File: src/rtl/csr_axi_pkg.sv
// Shared AXI encodings and FSM state types for the CSR register-array slave.
package csr_axi_pkg;

    localparam logic [1:0] RESP_OKAY   = 2'b00;
    localparam logic [1:0] RESP_SLVERR = 2'b10;

    localparam logic [1:0] BURST_FIXED = 2'b00;
    localparam logic [1:0] BURST_INCR  = 2'b01;
    localparam logic [1:0] BURST_RSVD  = 2'b11;

    localparam logic [2:0] SIZE_WORD   = 3'b010;

    typedef enum logic [1:0] {
        W_IDLE = 2'd0,
        W_DATA = 2'd1,
        W_RESP = 2'd2
    } w_state_e;

    typedef enum logic {
        R_IDLE = 1'b0,
        R_DATA = 1'b1
    } r_state_e;

endpackage

File: src/rtl/csr_burst_addr.sv
// Next word address for an AXI burst beat: FIXED holds, INCR wraps at the array depth.
module csr_burst_addr
    import csr_axi_pkg::*;
#(
    parameter int unsigned ADDR_W = 5
) (
    input  logic [ADDR_W-1:0] addr,
    input  logic [1:0]        burst,
    output logic [ADDR_W-1:0] next_addr_c
);

    // Modulo-depth wrap falls out of the natural ADDR_W-bit overflow.
    always_comb begin
        next_addr_c = addr;
        if (burst == BURST_INCR) begin
            next_addr_c = addr + ADDR_W'(1);
        end
    end

endmodule

File: src/rtl/csr_axi_regs.sv
// AXI4 slave over a word-addressed CSR array with independent write and read FSMs.
module csr_axi_regs
    import csr_axi_pkg::*;
#(
    parameter int unsigned             ADDR_W    = 5,
    parameter int unsigned             ID_W      = 5,
    parameter logic [31:0]             RESET_VAL = 32'h0,
    parameter logic [(2**ADDR_W)-1:0]  RO_MASK   = '0
) (
    input  logic              clk,
    input  logic              rst_n,
    input  logic [ADDR_W-1:0] s_axi_araddr,
    input  logic [ID_W-1:0]   s_axi_arid,
    input  logic [7:0]        s_axi_arlen,
    input  logic [2:0]        s_axi_arsize,
    input  logic [1:0]        s_axi_arburst,
    input  logic              s_axi_arvalid,
    output logic              s_axi_arready,
    output logic [31:0]       s_axi_rdata,
    output logic [ID_W-1:0]   s_axi_rid,
    output logic [1:0]        s_axi_rresp,
    output logic              s_axi_rlast,
    output logic              s_axi_rvalid,
    input  logic              s_axi_rready,
    input  logic [ADDR_W-1:0] s_axi_awaddr,
    input  logic [ID_W-1:0]   s_axi_awid,
    input  logic [7:0]        s_axi_awlen,
    input  logic [2:0]        s_axi_awsize,
    input  logic [1:0]        s_axi_awburst,
    input  logic              s_axi_awvalid,
    output logic              s_axi_awready,
    input  logic [31:0]       s_axi_wdata,
    input  logic [3:0]        s_axi_wstrb,
    input  logic              s_axi_wlast,
    input  logic              s_axi_wvalid,
    output logic              s_axi_wready,
    output logic [ID_W-1:0]   s_axi_bid,
    output logic [1:0]        s_axi_bresp,
    output logic              s_axi_bvalid,
    input  logic              s_axi_bready
);

    localparam int unsigned DEPTH = 2**ADDR_W;

    logic [31:0] mem_q [DEPTH];
    logic [31:0] mem_d [DEPTH];

    // Write channel state
    w_state_e          w_state_q, w_state_d;
    logic [ADDR_W-1:0] w_addr_q,  w_addr_d;
    logic [ID_W-1:0]   w_id_q,    w_id_d;
    logic [7:0]        w_len_q,   w_len_d;
    logic [7:0]        w_beat_q,  w_beat_d;
    logic [1:0]        w_burst_q, w_burst_d;
    logic              w_bad_q,   w_bad_d;
    logic              w_lerr_q,  w_lerr_d;
    logic              bvalid_q,  bvalid_d;
    logic [1:0]        bresp_q,   bresp_d;
    logic [ID_W-1:0]   bid_q,     bid_d;
    logic              run_q,     run_d;

    // Read channel state
    r_state_e          r_state_q, r_state_d;
    logic [ADDR_W-1:0] r_addr_q,  r_addr_d;
    logic [7:0]        r_len_q,   r_len_d;
    logic [7:0]        r_beat_q,  r_beat_d;
    logic [1:0]        r_burst_q, r_burst_d;
    logic              r_bad_q,   r_bad_d;
    logic              arready_q, arready_d;
    logic              rvalid_q,  rvalid_d;
    logic              rlast_q,   rlast_d;
    logic [31:0]       rdata_q,   rdata_d;
    logic [1:0]        rresp_q,   rresp_d;
    logic [ID_W-1:0]   rid_q,     rid_d;

    logic              aw_hs_c;
    logic              aw_bad_c;
    logic              aw_lerr_c;
    logic              ar_bad_c;
    logic              w_last_beat_c;
    logic              we_c;
    logic [ADDR_W-1:0] we_addr_c;
    logic [ADDR_W-1:0] w_cur_addr_c, w_next_addr_c, r_cur_addr_c, r_next_addr_c;
    logic [1:0]        w_cur_burst_c, r_cur_burst_c;
    logic [31:0]       rd_word_c;

    // In idle the generators see the incoming request, otherwise the latched burst.
    assign w_cur_addr_c  = (w_state_q == W_IDLE) ? s_axi_awaddr  : w_addr_q;
    assign w_cur_burst_c = (w_state_q == W_IDLE) ? s_axi_awburst : w_burst_q;
    assign r_cur_addr_c  = (r_state_q == R_IDLE) ? s_axi_araddr  : r_addr_q;
    assign r_cur_burst_c = (r_state_q == R_IDLE) ? s_axi_arburst : r_burst_q;
    assign rd_word_c     = mem_q[r_cur_addr_c];

    csr_burst_addr #(.ADDR_W(ADDR_W)) u_w_addr (
        .addr        (w_cur_addr_c),
        .burst       (w_cur_burst_c),
        .next_addr_c (w_next_addr_c)
    );

    csr_burst_addr #(.ADDR_W(ADDR_W)) u_r_addr (
        .addr        (r_cur_addr_c),
        .burst       (r_cur_burst_c),
        .next_addr_c (r_next_addr_c)
    );

    // AW and the first W beat are only taken together, and never before the first post-reset edge.
    assign aw_hs_c       = (w_state_q == W_IDLE) && run_q && s_axi_awvalid && s_axi_wvalid;
    assign s_axi_awready = aw_hs_c;
    assign s_axi_wready  = aw_hs_c || (w_state_q == W_DATA);
    assign aw_bad_c      = (s_axi_awsize != SIZE_WORD) || (s_axi_awburst == BURST_RSVD);
    assign aw_lerr_c     = s_axi_wlast != (s_axi_awlen == 8'd0);
    assign ar_bad_c      = (s_axi_arsize != SIZE_WORD) || (s_axi_arburst == BURST_RSVD);
    assign w_last_beat_c = (w_beat_q == w_len_q);

    // Write FSM next state
    always_comb begin
        w_state_d = w_state_q;
        w_addr_d  = w_addr_q;
        w_id_d    = w_id_q;
        w_len_d   = w_len_q;
        w_beat_d  = w_beat_q;
        w_burst_d = w_burst_q;
        w_bad_d   = w_bad_q;
        w_lerr_d  = w_lerr_q;
        bvalid_d  = bvalid_q;
        bresp_d   = bresp_q;
        bid_d     = bid_q;
        we_c      = 1'b0;
        we_addr_c = w_addr_q;
        case (w_state_q)
            W_IDLE: begin
                if (aw_hs_c) begin
                    w_id_d    = s_axi_awid;
                    w_len_d   = s_axi_awlen;
                    w_burst_d = s_axi_awburst;
                    w_bad_d   = aw_bad_c;
                    w_lerr_d  = aw_lerr_c;
                    w_addr_d  = w_next_addr_c;
                    w_beat_d  = 8'd1;
                    we_c      = !aw_bad_c;
                    we_addr_c = s_axi_awaddr;
                    if (s_axi_awlen == 8'd0) begin
                        w_state_d = W_RESP;
                        bvalid_d  = 1'b1;
                        bid_d     = s_axi_awid;
                        bresp_d   = (aw_bad_c || aw_lerr_c) ? RESP_SLVERR : RESP_OKAY;
                    end else begin
                        w_state_d = W_DATA;
                    end
                end
            end
            W_DATA: begin
                if (s_axi_wvalid) begin
                    we_c      = !w_bad_q;
                    we_addr_c = w_addr_q;
                    w_lerr_d  = w_lerr_q || (s_axi_wlast != w_last_beat_c);
                    if (w_last_beat_c) begin
                        w_state_d = W_RESP;
                        bvalid_d  = 1'b1;
                        bid_d     = w_id_q;
                        bresp_d   = (w_bad_q || w_lerr_d) ? RESP_SLVERR : RESP_OKAY;
                    end else begin
                        w_addr_d = w_next_addr_c;
                        w_beat_d = 8'(w_beat_q + 8'd1);
                    end
                end
            end
            W_RESP: begin
                if (s_axi_bready) begin
                    bvalid_d  = 1'b0;
                    w_state_d = W_IDLE;
                end
            end
            default: w_state_d = W_IDLE;
        endcase
    end

    // Byte-strobed array update; read-only words never change.
    always_comb begin
        mem_d = mem_q;
        if (we_c && !RO_MASK[we_addr_c]) begin
            for (int k = 0; k < 4; k++) begin
                if (s_axi_wstrb[k]) begin
                    mem_d[we_addr_c][8*k +: 8] = s_axi_wdata[8*k +: 8];
                end
            end
        end
    end

    // Read FSM next state; rdata always comes from the pre-edge array contents.
    always_comb begin
        r_state_d = r_state_q;
        r_addr_d  = r_addr_q;
        r_len_d   = r_len_q;
        r_beat_d  = r_beat_q;
        r_burst_d = r_burst_q;
        r_bad_d   = r_bad_q;
        rvalid_d  = rvalid_q;
        rlast_d   = rlast_q;
        rdata_d   = rdata_q;
        rresp_d   = rresp_q;
        rid_d     = rid_q;
        run_d     = 1'b1;
        case (r_state_q)
            R_IDLE: begin
                if (s_axi_arvalid && arready_q) begin
                    r_bad_d   = ar_bad_c;
                    r_len_d   = s_axi_arlen;
                    r_burst_d = s_axi_arburst;
                    r_addr_d  = r_next_addr_c;
                    r_beat_d  = 8'd0;
                    rvalid_d  = 1'b1;
                    rid_d     = s_axi_arid;
                    rdata_d   = ar_bad_c ? 32'h0 : rd_word_c;
                    rresp_d   = ar_bad_c ? RESP_SLVERR : RESP_OKAY;
                    rlast_d   = (s_axi_arlen == 8'd0);
                    r_state_d = R_DATA;
                end
            end
            R_DATA: begin
                if (s_axi_rready) begin
                    if (r_beat_q == r_len_q) begin
                        rvalid_d  = 1'b0;
                        rlast_d   = 1'b0;
                        r_state_d = R_IDLE;
                    end else begin
                        r_beat_d = 8'(r_beat_q + 8'd1);
                        r_addr_d = r_next_addr_c;
                        rdata_d  = r_bad_q ? 32'h0 : rd_word_c;
                        rlast_d  = (r_beat_d == r_len_q);
                    end
                end
            end
            default: r_state_d = R_IDLE;
        endcase
        arready_d = (r_state_d == R_IDLE);
    end

    always_ff @(posedge clk or negedge rst_n) begin
        if (!rst_n) begin
            for (int i = 0; i < DEPTH; i++) begin
                mem_q[i] <= RESET_VAL;
            end
            w_state_q <= W_IDLE;
            w_addr_q  <= '0;
            w_id_q    <= '0;
            w_len_q   <= '0;
            w_beat_q  <= '0;
            w_burst_q <= '0;
            w_bad_q   <= 1'b0;
            w_lerr_q  <= 1'b0;
            bvalid_q  <= 1'b0;
            bresp_q   <= '0;
            bid_q     <= '0;
            run_q     <= 1'b0;
            r_state_q <= R_IDLE;
            r_addr_q  <= '0;
            r_len_q   <= '0;
            r_beat_q  <= '0;
            r_burst_q <= '0;
            r_bad_q   <= 1'b0;
            arready_q <= 1'b0;
            rvalid_q  <= 1'b0;
            rlast_q   <= 1'b0;
            rdata_q   <= '0;
            rresp_q   <= '0;
            rid_q     <= '0;
        end else begin
            mem_q     <= mem_d;
            w_state_q <= w_state_d;
            w_addr_q  <= w_addr_d;
            w_id_q    <= w_id_d;
            w_len_q   <= w_len_d;
            w_beat_q  <= w_beat_d;
            w_burst_q <= w_burst_d;
            w_bad_q   <= w_bad_d;
            w_lerr_q  <= w_lerr_d;
            bvalid_q  <= bvalid_d;
            bresp_q   <= bresp_d;
            bid_q     <= bid_d;
            run_q     <= run_d;
            r_state_q <= r_state_d;
            r_addr_q  <= r_addr_d;
            r_len_q   <= r_len_d;
            r_beat_q  <= r_beat_d;
            r_burst_q <= r_burst_d;
            r_bad_q   <= r_bad_d;
            arready_q <= arready_d;
            rvalid_q  <= rvalid_d;
            rlast_q   <= rlast_d;
            rdata_q   <= rdata_d;
            rresp_q   <= rresp_d;
            rid_q     <= rid_d;
        end
    end

    assign s_axi_arready = arready_q;
    assign s_axi_rvalid  = rvalid_q;
    assign s_axi_rlast   = rlast_q;
    assign s_axi_rdata   = rdata_q;
    assign s_axi_rresp   = rresp_q;
    assign s_axi_rid     = rid_q;
    assign s_axi_bvalid  = bvalid_q;
    assign s_axi_bresp   = bresp_q;
    assign s_axi_bid     = bid_q;

endmodule
File: config.mk
export PLATFORM = ihp-sg13g2
export DESIGN_NAME = csr_axi_regs
export DESIGN_NICKNAME = d
export VERILOG_FILES = /design/src/rtl/csr_axi_pkg.sv /design/src/rtl/csr_burst_addr.sv /design/src/rtl/csr_axi_regs.sv
export SDC_FILE = /design/constraint.sdc
export NUM_CORES = 2
export LEC_CHECK = 0
export BUFFER_PORTS_ARGS = -buffer_cell sg13g2_buf_2
export CAP_MARGIN = 25
export CORE_ASPECT_RATIO = 1.75
export CORE_MARGIN = 24
export CORE_UTILIZATION = 50
export DETAILED_ROUTE_END_ITERATION = 10
export PLACE_DENSITY = 0.68
export REMOVE_ABC_BUFFERS = 1
export SLEW_MARGIN = 10
export SYNTH_ARGS = -nofsm -noshare
export SYNTH_HDL_FRONTEND = slang
export SYNTH_SLANG_ARGS = --single-unit
export TNS_END_PERCENT = 30
File: constraint.sdc
create_clock -name clk -period 1.72 [get_ports clk]
set_input_delay 0.086 -clock clk [delete_from_list [all_inputs] [get_ports clk]]
set_output_delay 0.086 -clock clk [all_outputs]
set_load 0.01 [all_outputs]
* After elaboration in Yosys (flattened, before gate mapping)
Memory sizes are Yosys's and may differ from the RTL's.
Cells that the tools add are included.
** Storage, ports and cells
- Register bits after elaboration :: 1132
- ROM bits :: 32
- Input bits :: 90
- Memories :: 1
** Operators by class
- Add/sub/neg operators :: 4
- Order comparisons :: 4
- Equality and inequality tests :: 23
- Muxes and demuxes :: 96
- Bitwise logic cells :: 4
- Reductions and logical operators :: 30
** Memories
- (no name shown) :: depth 32, width 1, read ports 1, clocked after Yosys merged registers in 0, wr ports 0, RTL line csr_axi_regs.sv:181 : if (we_c && !RO_MASK[we_addr_c]) begin
** Operators with widths (count)
- two-way mux 1024 bit :: 7
- bitwise mux 1024 bit :: 4
- demux 32 bit (select 5 bit) :: 4
- two-way mux 32 bit :: 8
- binary-select mux 32 bit (select 5 bit) :: 1
- two-way mux 5 bit :: 16
- case mux 32 bit (2 select lines) :: 1
- two-way mux 8 bit :: 7
- case mux 8 bit (2 select lines) :: 2
- case mux 5 bit (2 select lines) :: 3
- two-way mux 2 bit :: 14
- == test 8 bit :: 3
- two-way mux 24 bit :: 1
- two-way mux 1 bit :: 19
- adder 8 x 1 -> 8 bit, second input constant :: 2
- logical NOT 8 bit :: 2
- two-way mux 16 bit :: 1
- inequality test 2 bit, second input constant :: 7
- greater-or-equal comparator 6 bit, second input constant :: 2
- NOT 5 -> 6 bit :: 2
- adder 5 x 1 -> 5 bit, second input constant :: 2
- case mux 1 bit (2 select lines) :: 5
- AND reduction 3 bit :: 3
- AND reduction 4 bit :: 2
- 20 further kinds :: 43

* Longest topological paths before layout
- Word-level depth :: 22
- Mapped depth :: 12
- Depth with buffers taken out :: 8

* Modules after synthesis
Synthesis repeated with hierarchy kept, for this count alone.
** Unflattened totals
- Cells, all modules :: 4682
- Area, all modules :: 106580.7 um^2
** By module, submodules not included
- csr_axi_regs :: instances 1, cells an instance 4660, area an instance 106315.8 um^2, sequential area each 55308.4 um^2
- csr_burst_addr :: instances 2, cells an instance 11, area an instance 132.5 um^2, sequential area each 0.0 um^2

* Worst setup path before layout
Ideal clock, no wire load.
- Path type :: register to register
- Start :: register r_state_q
- End :: register rdata_q[18], in the netlist s_axi_rdata[18]
- Setup time :: 122 ps
- Arrival time :: 1273 ps
- Data required time :: 1598 ps
- Setup slack :: 324 ps
- Stages on the path, launching flop included :: 11
- Path buffers :: 4
- Clock period less this slack :: 1396 ps
- Cell sequence :: dfrbpq_1 -> buf_8 -> inv_1 -> buf_4 -> a21oi_1 -> buf_2 -> buf_4 -> mux4_1 -> mux2_1 -> a221oi_1 -> o21ai_1
** Between the ends
- Longest elaborated chain between the ends :: 9
- Elaborated cells on any way between the ends :: 16
- Those cells by class :: eq/ne: 3; mux: 10; bitwise: 2; reduce/logical: 1
** Ends and longest elaborated chain
- start, declared :: RTL line csr_axi_regs.sv:63 : r_state_e r_state_q, r_state_d;
- start signal, assigned :: RTL line csr_axi_regs.sv:282 : r_state_q <= r_state_d;
- two-way mux 5 bit :: RTL line csr_axi_regs.sv:90 : assign r_cur_addr_c = (r_state_q == R_IDLE) ? s_axi_araddr : r_addr_q;
- NOT 5 -> 6 bit (not written as such) :: RTL line csr_axi_regs.sv:92 : assign rd_word_c = mem_q[r_cur_addr_c];
- binary-select mux 32 bit (select 5 bit) :: RTL line csr_axi_regs.sv:92
- two-way mux 32 bit (not written as such) (2 in series) :: RTL line csr_axi_regs.sv:92
- two-way mux 32 bit :: RTL line csr_axi_regs.sv:229 : rdata_d = r_bad_q ? 32'h0 : rd_word_c;
- two-way mux 32 bit :: RTL line csr_axi_regs.sv:222 : if (r_beat_q == r_len_q) begin
- two-way mux 32 bit :: RTL line csr_axi_regs.sv:221 : if (s_axi_rready) begin
- case mux 32 bit (2 select lines) :: RTL line csr_axi_regs.sv:204 : case (r_state_q)
- end signal, assigned :: RTL line csr_axi_regs.sv:291 : rdata_q <= rdata_d;
- end, declared :: RTL line csr_axi_regs.sv:72 : logic [31:0] rdata_q, rdata_d;
Parallel ways exist; a longest one is shown, timed or not. The select of a mux whose other input is x is not followed.
A chain may end at the register's enable or synchronous reset.

* Worst setup path after layout
Same ends and word-level chain as after synthesis.

==> flow_metrics.env <==
export IMPL_vias=51210
export IMPL_antenna_found_initial=0
export IMPL_portBuffers=139
export IMPL_setup_ws_ns=-0.07955
export IMPL_synth_area_per_cell_sq_um=19.32
export IMPL_wl_per_cell_microns=43.88
export IMPL_placeableCoreArea_sq_um=218600
export IMPL_grt_busiest_layer="Metal2"
export IMPL_viasPerCell=7.554
export IMPL_tightest_slew_ns=0.4231
export IMPL_vdd_drop_max_mv=27.33
export IMPL_period_share=1.046
export IMPL_die_w_microns=402.8
export IMPL_use_metal3=0.1871
export IMPL_finalMaxSlewViolations=0
export IMPL_crit_buf_inv=6
export IMPL_wl_mm=297.5
export IMPL_finalHoldViolations=0
export IMPL_fmax_mhz=555.7
export IMPL_cts_made_buffers=191
export IMPL_critPathKind="flip-flop to flip-flop"
export IMPL_path_clk_slew_ns=0.03
export IMPL_worstPathArrival_ns=2.09
export IMPL_slowest_stage="a221oi_1"
export IMPL_violations="max-fanout violations, negative setup slack"
export IMPL_final_setup_skew_ns=0.02818
export IMPL_grt_use_metal4=0.02732
export IMPL_slew_headroom=0.8313
export IMPL_ios=142
export IMPL_reg2reg_slack_ns=-0.08
export IMPL_min_path_type="input pin to async pin"
export IMPL_nWellTaps=0
export IMPL_ys_seq_area_frac=0.5023
export IMPL_first_iter_violations=4729
export IMPL_dr_pass1_iters=5
export IMPL_cpMostUsedCell="a221oi_1"
export IMPL_dp_cells=6448
export IMPL_drive_gt1_frac=0.1584
export IMPL_path_max_fanout=8
export IMPL_dieArea_sq_um=269400
export IMPL_grtUsagemetal2=0.3633
export IMPL_reg2reg_depth=13
export IMPL_drv_fanout=1
export IMPL_syn_area_sq_um=110100
export IMPL_yosysWarnings=1
export IMPL_placed_area_sq_um=117200
export IMPL_fin_area_sq_um=129800
export IMPL_grt_usage=0.1396
export IMPL_ys_flop_type="dfrbpq_1"
export IMPL_powerDensity_nw_per_um2=764.7
export IMPL_r2r_end="s_axi_rdata[18]"
export IMPL_ctsLongestPathBuffers=4
export IMPL_r2r_start="r_state_q"
export IMPL_gp_routability_congestion=0.5572
export IMPL_ant_nets=0
export IMPL_rsz0062_at_grt="true"
export IMPL_die_y_microns=668.8
export IMPL_setup_viol=7
export IMPL_grt_max_degree=17
export IMPL_netlist_instances=5700
export IMPL_clkLatencyLatePin_ns=0.44
export IMPL_grt_pass1_wl_mm=420.3
export IMPL_end_kind="flip-flop"
export IMPL_max_stage_delay_ns=0.26
export IMPL_cpLargestDelayFamily="compound AO/OA/AOI/OAI gates"
export IMPL_grt_pass1_vias=48894
export IMPL_start_kind="flip-flop"
export IMPL_cp_required_ns=2.01
export IMPL_finalPower_mw=99.25
export IMPL_preCtsSetupSlack_ns=-0.4028
export IMPL_antenna_cells=0
export IMPL_cts_max_level=5
export IMPL_final_min_clock_period_ns=1.800
export IMPL_ys_ff_latch=1129
export IMPL_layout_nets=6855
export IMPL_clockRootBuffer="buf_16"
export IMPL_leakagePower_nw=6641
export IMPL_start_util=0.5039
export IMPL_cts_tree="built"
export IMPL_status="complete, but fails checks"
export IMPL_area_growth_pct=17.86
export IMPL_grt_ovfl_total=0
export IMPL_core_rowCount=163
export IMPL_crit_chain="buf_8 -> buf_16 -> buf_1 -> nand2b_2 -> buf_2 -> buf_4 -> a21oi_2 -> nor2_1 -> a221oi_1 -> a221oi_1 -> a221oi_1 -> buf_2 -> o21ai_1"
export IMPL_maxCapViolCount=0
export IMPL_synth_cell_types=39
export IMPL_route_detailed_drc=0
export IMPL_dp_hpwl_mm=231.6
export IMPL_clock_sinks=1129
export IMPL_stdcell_count=6779
==> metal layers <==
| layer | vias up | routed length (microns) |
|---|---|---|
| Metal5 | - | 457 |
| Metal4 | 48 | 33630 |
| Metal3 | 3058 | 112400 |
| Metal2 | 24856 | 151000 |
| Metal1 | 23248 | - |
==> cells in the final DEF, fill, tap and decap left out, types with 80 or more instances in the layout <==
cell	Yosys	routed
a21o_1	82	82
a21oi_1	320	315
a221oi_1	197	197
a22oi_1	159	159
buf_1	259	732
buf_16	1	223
buf_2	191	409
buf_4	222	155
buf_8	46	197
dfrbpq_1	1129	1127
dlygate4sd3_1	0	80
inv_1	122	121
mux2_1	1152	1151
nand2_1	251	227
nand2b_1	106	102
nand3_1	248	248
nor2_1	223	213
nor2b_1	199	191
nor3_1	96	94
o21ai_1	423	423
or2_1	103	103
==> power by group <==
part           switching (mW)  internal (mW)  total (mW)
clock                    8.54           17.4        26.0
combinational            14.4           12.5        26.9
sequential               2.69           43.7        46.4
==> flip-flops by register name, summed over array words and instances, names as in the netlist, 8 cells and up <==
register / flops
r_len_q: 8
s_axi_rdata: 32
r_beat_q: 8
w_beat_q: 8
mem_q: 1024
w_len_q: 8
==> area by class of cell <==
type | count | area (sq um)
clock buffers | 206 | 9344
clock inverters | 1 | 5.443
fillers | 10639 | 88770
inverters | 124 | 685.8
multi-input cells | 3726 | 46420
flip-flops and latches | 1129 | 55310
tie cells | 3 | 21.77
repair buffers | 1590 | 18000
==> synthesized netlist by cell type, types with 2 or more instances <==
cell | n | area share
and3_1 | 4 | 0.00046
a21oi_1 | 320 | 0.026
mux2_1 | 1152 | 0.19
nor3_1 | 96 | 0.0079
a21oi_2 | 2 | 0.00026
a21o_1 | 82 | 0.0095
xnor2_1 | 14 | 0.0018
buf_1 | 259 | 0.017
xor2_1 | 13 | 0.0017
nand2_1 | 251 | 0.017
or2_1 | 103 | 0.0085
mux4_1 | 24 | 0.0083
inv_1 | 122 | 0.0060
nand3b_1 | 24 | 0.0028
nand2_2 | 8 | 0.00079
nand3_1 | 248 | 0.020
nand4_1 | 16 | 0.0016
buf_8 | 46 | 0.0099
and2_1 | 28 | 0.0023
o21ai_1 | 423 | 0.035
nor2_2 | 9 | 0.00089
nor4_1 | 14 | 0.0014
a221oi_1 | 197 | 0.026
and4_1 | 6 | 0.00079
nand2b_1 | 106 | 0.0087
dfrbpq_1 | 1129 | 0.50
nor2b_1 | 199 | 0.016
or4_1 | 3 | 0.00040
buf_2 | 191 | 0.016
buf_4 | 222 | 0.029
nor2_1 | 223 | 0.015
a22oi_1 | 159 | 0.016
==> what timing repair did <==
item,4_1_cts,5_1_grt
resized for setup,79,205
setup buffers,12,34
setup endpoints to repair,303,594
hold buffers,80,0
hold endpoints to repair,321,0
pin swaps,13,85
==> through the flow <==
stage | utilization | hold WS [ns] | TNS (ns)
floorplan | - | 0.1549 | -752.96
global placement | 0.5364 | 0.2715 | -1.994
detailed placement | 0.5365 | 0.2744 | -9.705
CTS | 0.5873 | 0.003390 | -0.03755
global route | 0.5938 | 0.002732 | -1.194
finish | 0.5938 | 0.1025 | -0.2004
==> cell families after synthesis <==
kind of cell              Yosys count  share of synthesized area
AOI/OAI and AO/OA                1183                     0.1126
xor gates and xnor gates           27                   0.003559
other                               2                  0.0001318
buffers and inverters             843                    0.07853
and+or+nand+nor                  1340                     0.1048
DFF                              1129                     0.5023
muxes                            1176                     0.1981
==> worst register-to-register path: stages (launching register included) <==
cell,delay [ns]
dfrbpq_2,0.23
buf_8,0.11
buf_16,0.07
buf_1,0.06
nand2b_2,0.13
buf_2,0.11
buf_4,0.10
a21oi_2,0.07
nor2_1,0.05
a221oi_1,0.13
a221oi_1,0.12
a221oi_1,0.26
buf_2,0.16
o21ai_1,0.05
==> how the worst max path moves through the flow <==
stage          cells past startpoint      start  slack, ns              end
2_1_floorplan                      6  r_state_q      -7.00  s_axi_rdata[18]
3_3_place_gp                       9  r_state_q      -0.20  s_axi_rdata[14]
3_5_place_dp                      13  r_state_q      -0.40  s_axi_rdata[24]
4_1_cts                           12  r_state_q      -0.03  s_axi_rdata[18]
5_1_grt                           13  r_state_q      -0.13  s_axi_rdata[18]
6_report                          13  r_state_q      -0.08  s_axi_rdata[18]
Power figures use the tool's default switching activity.
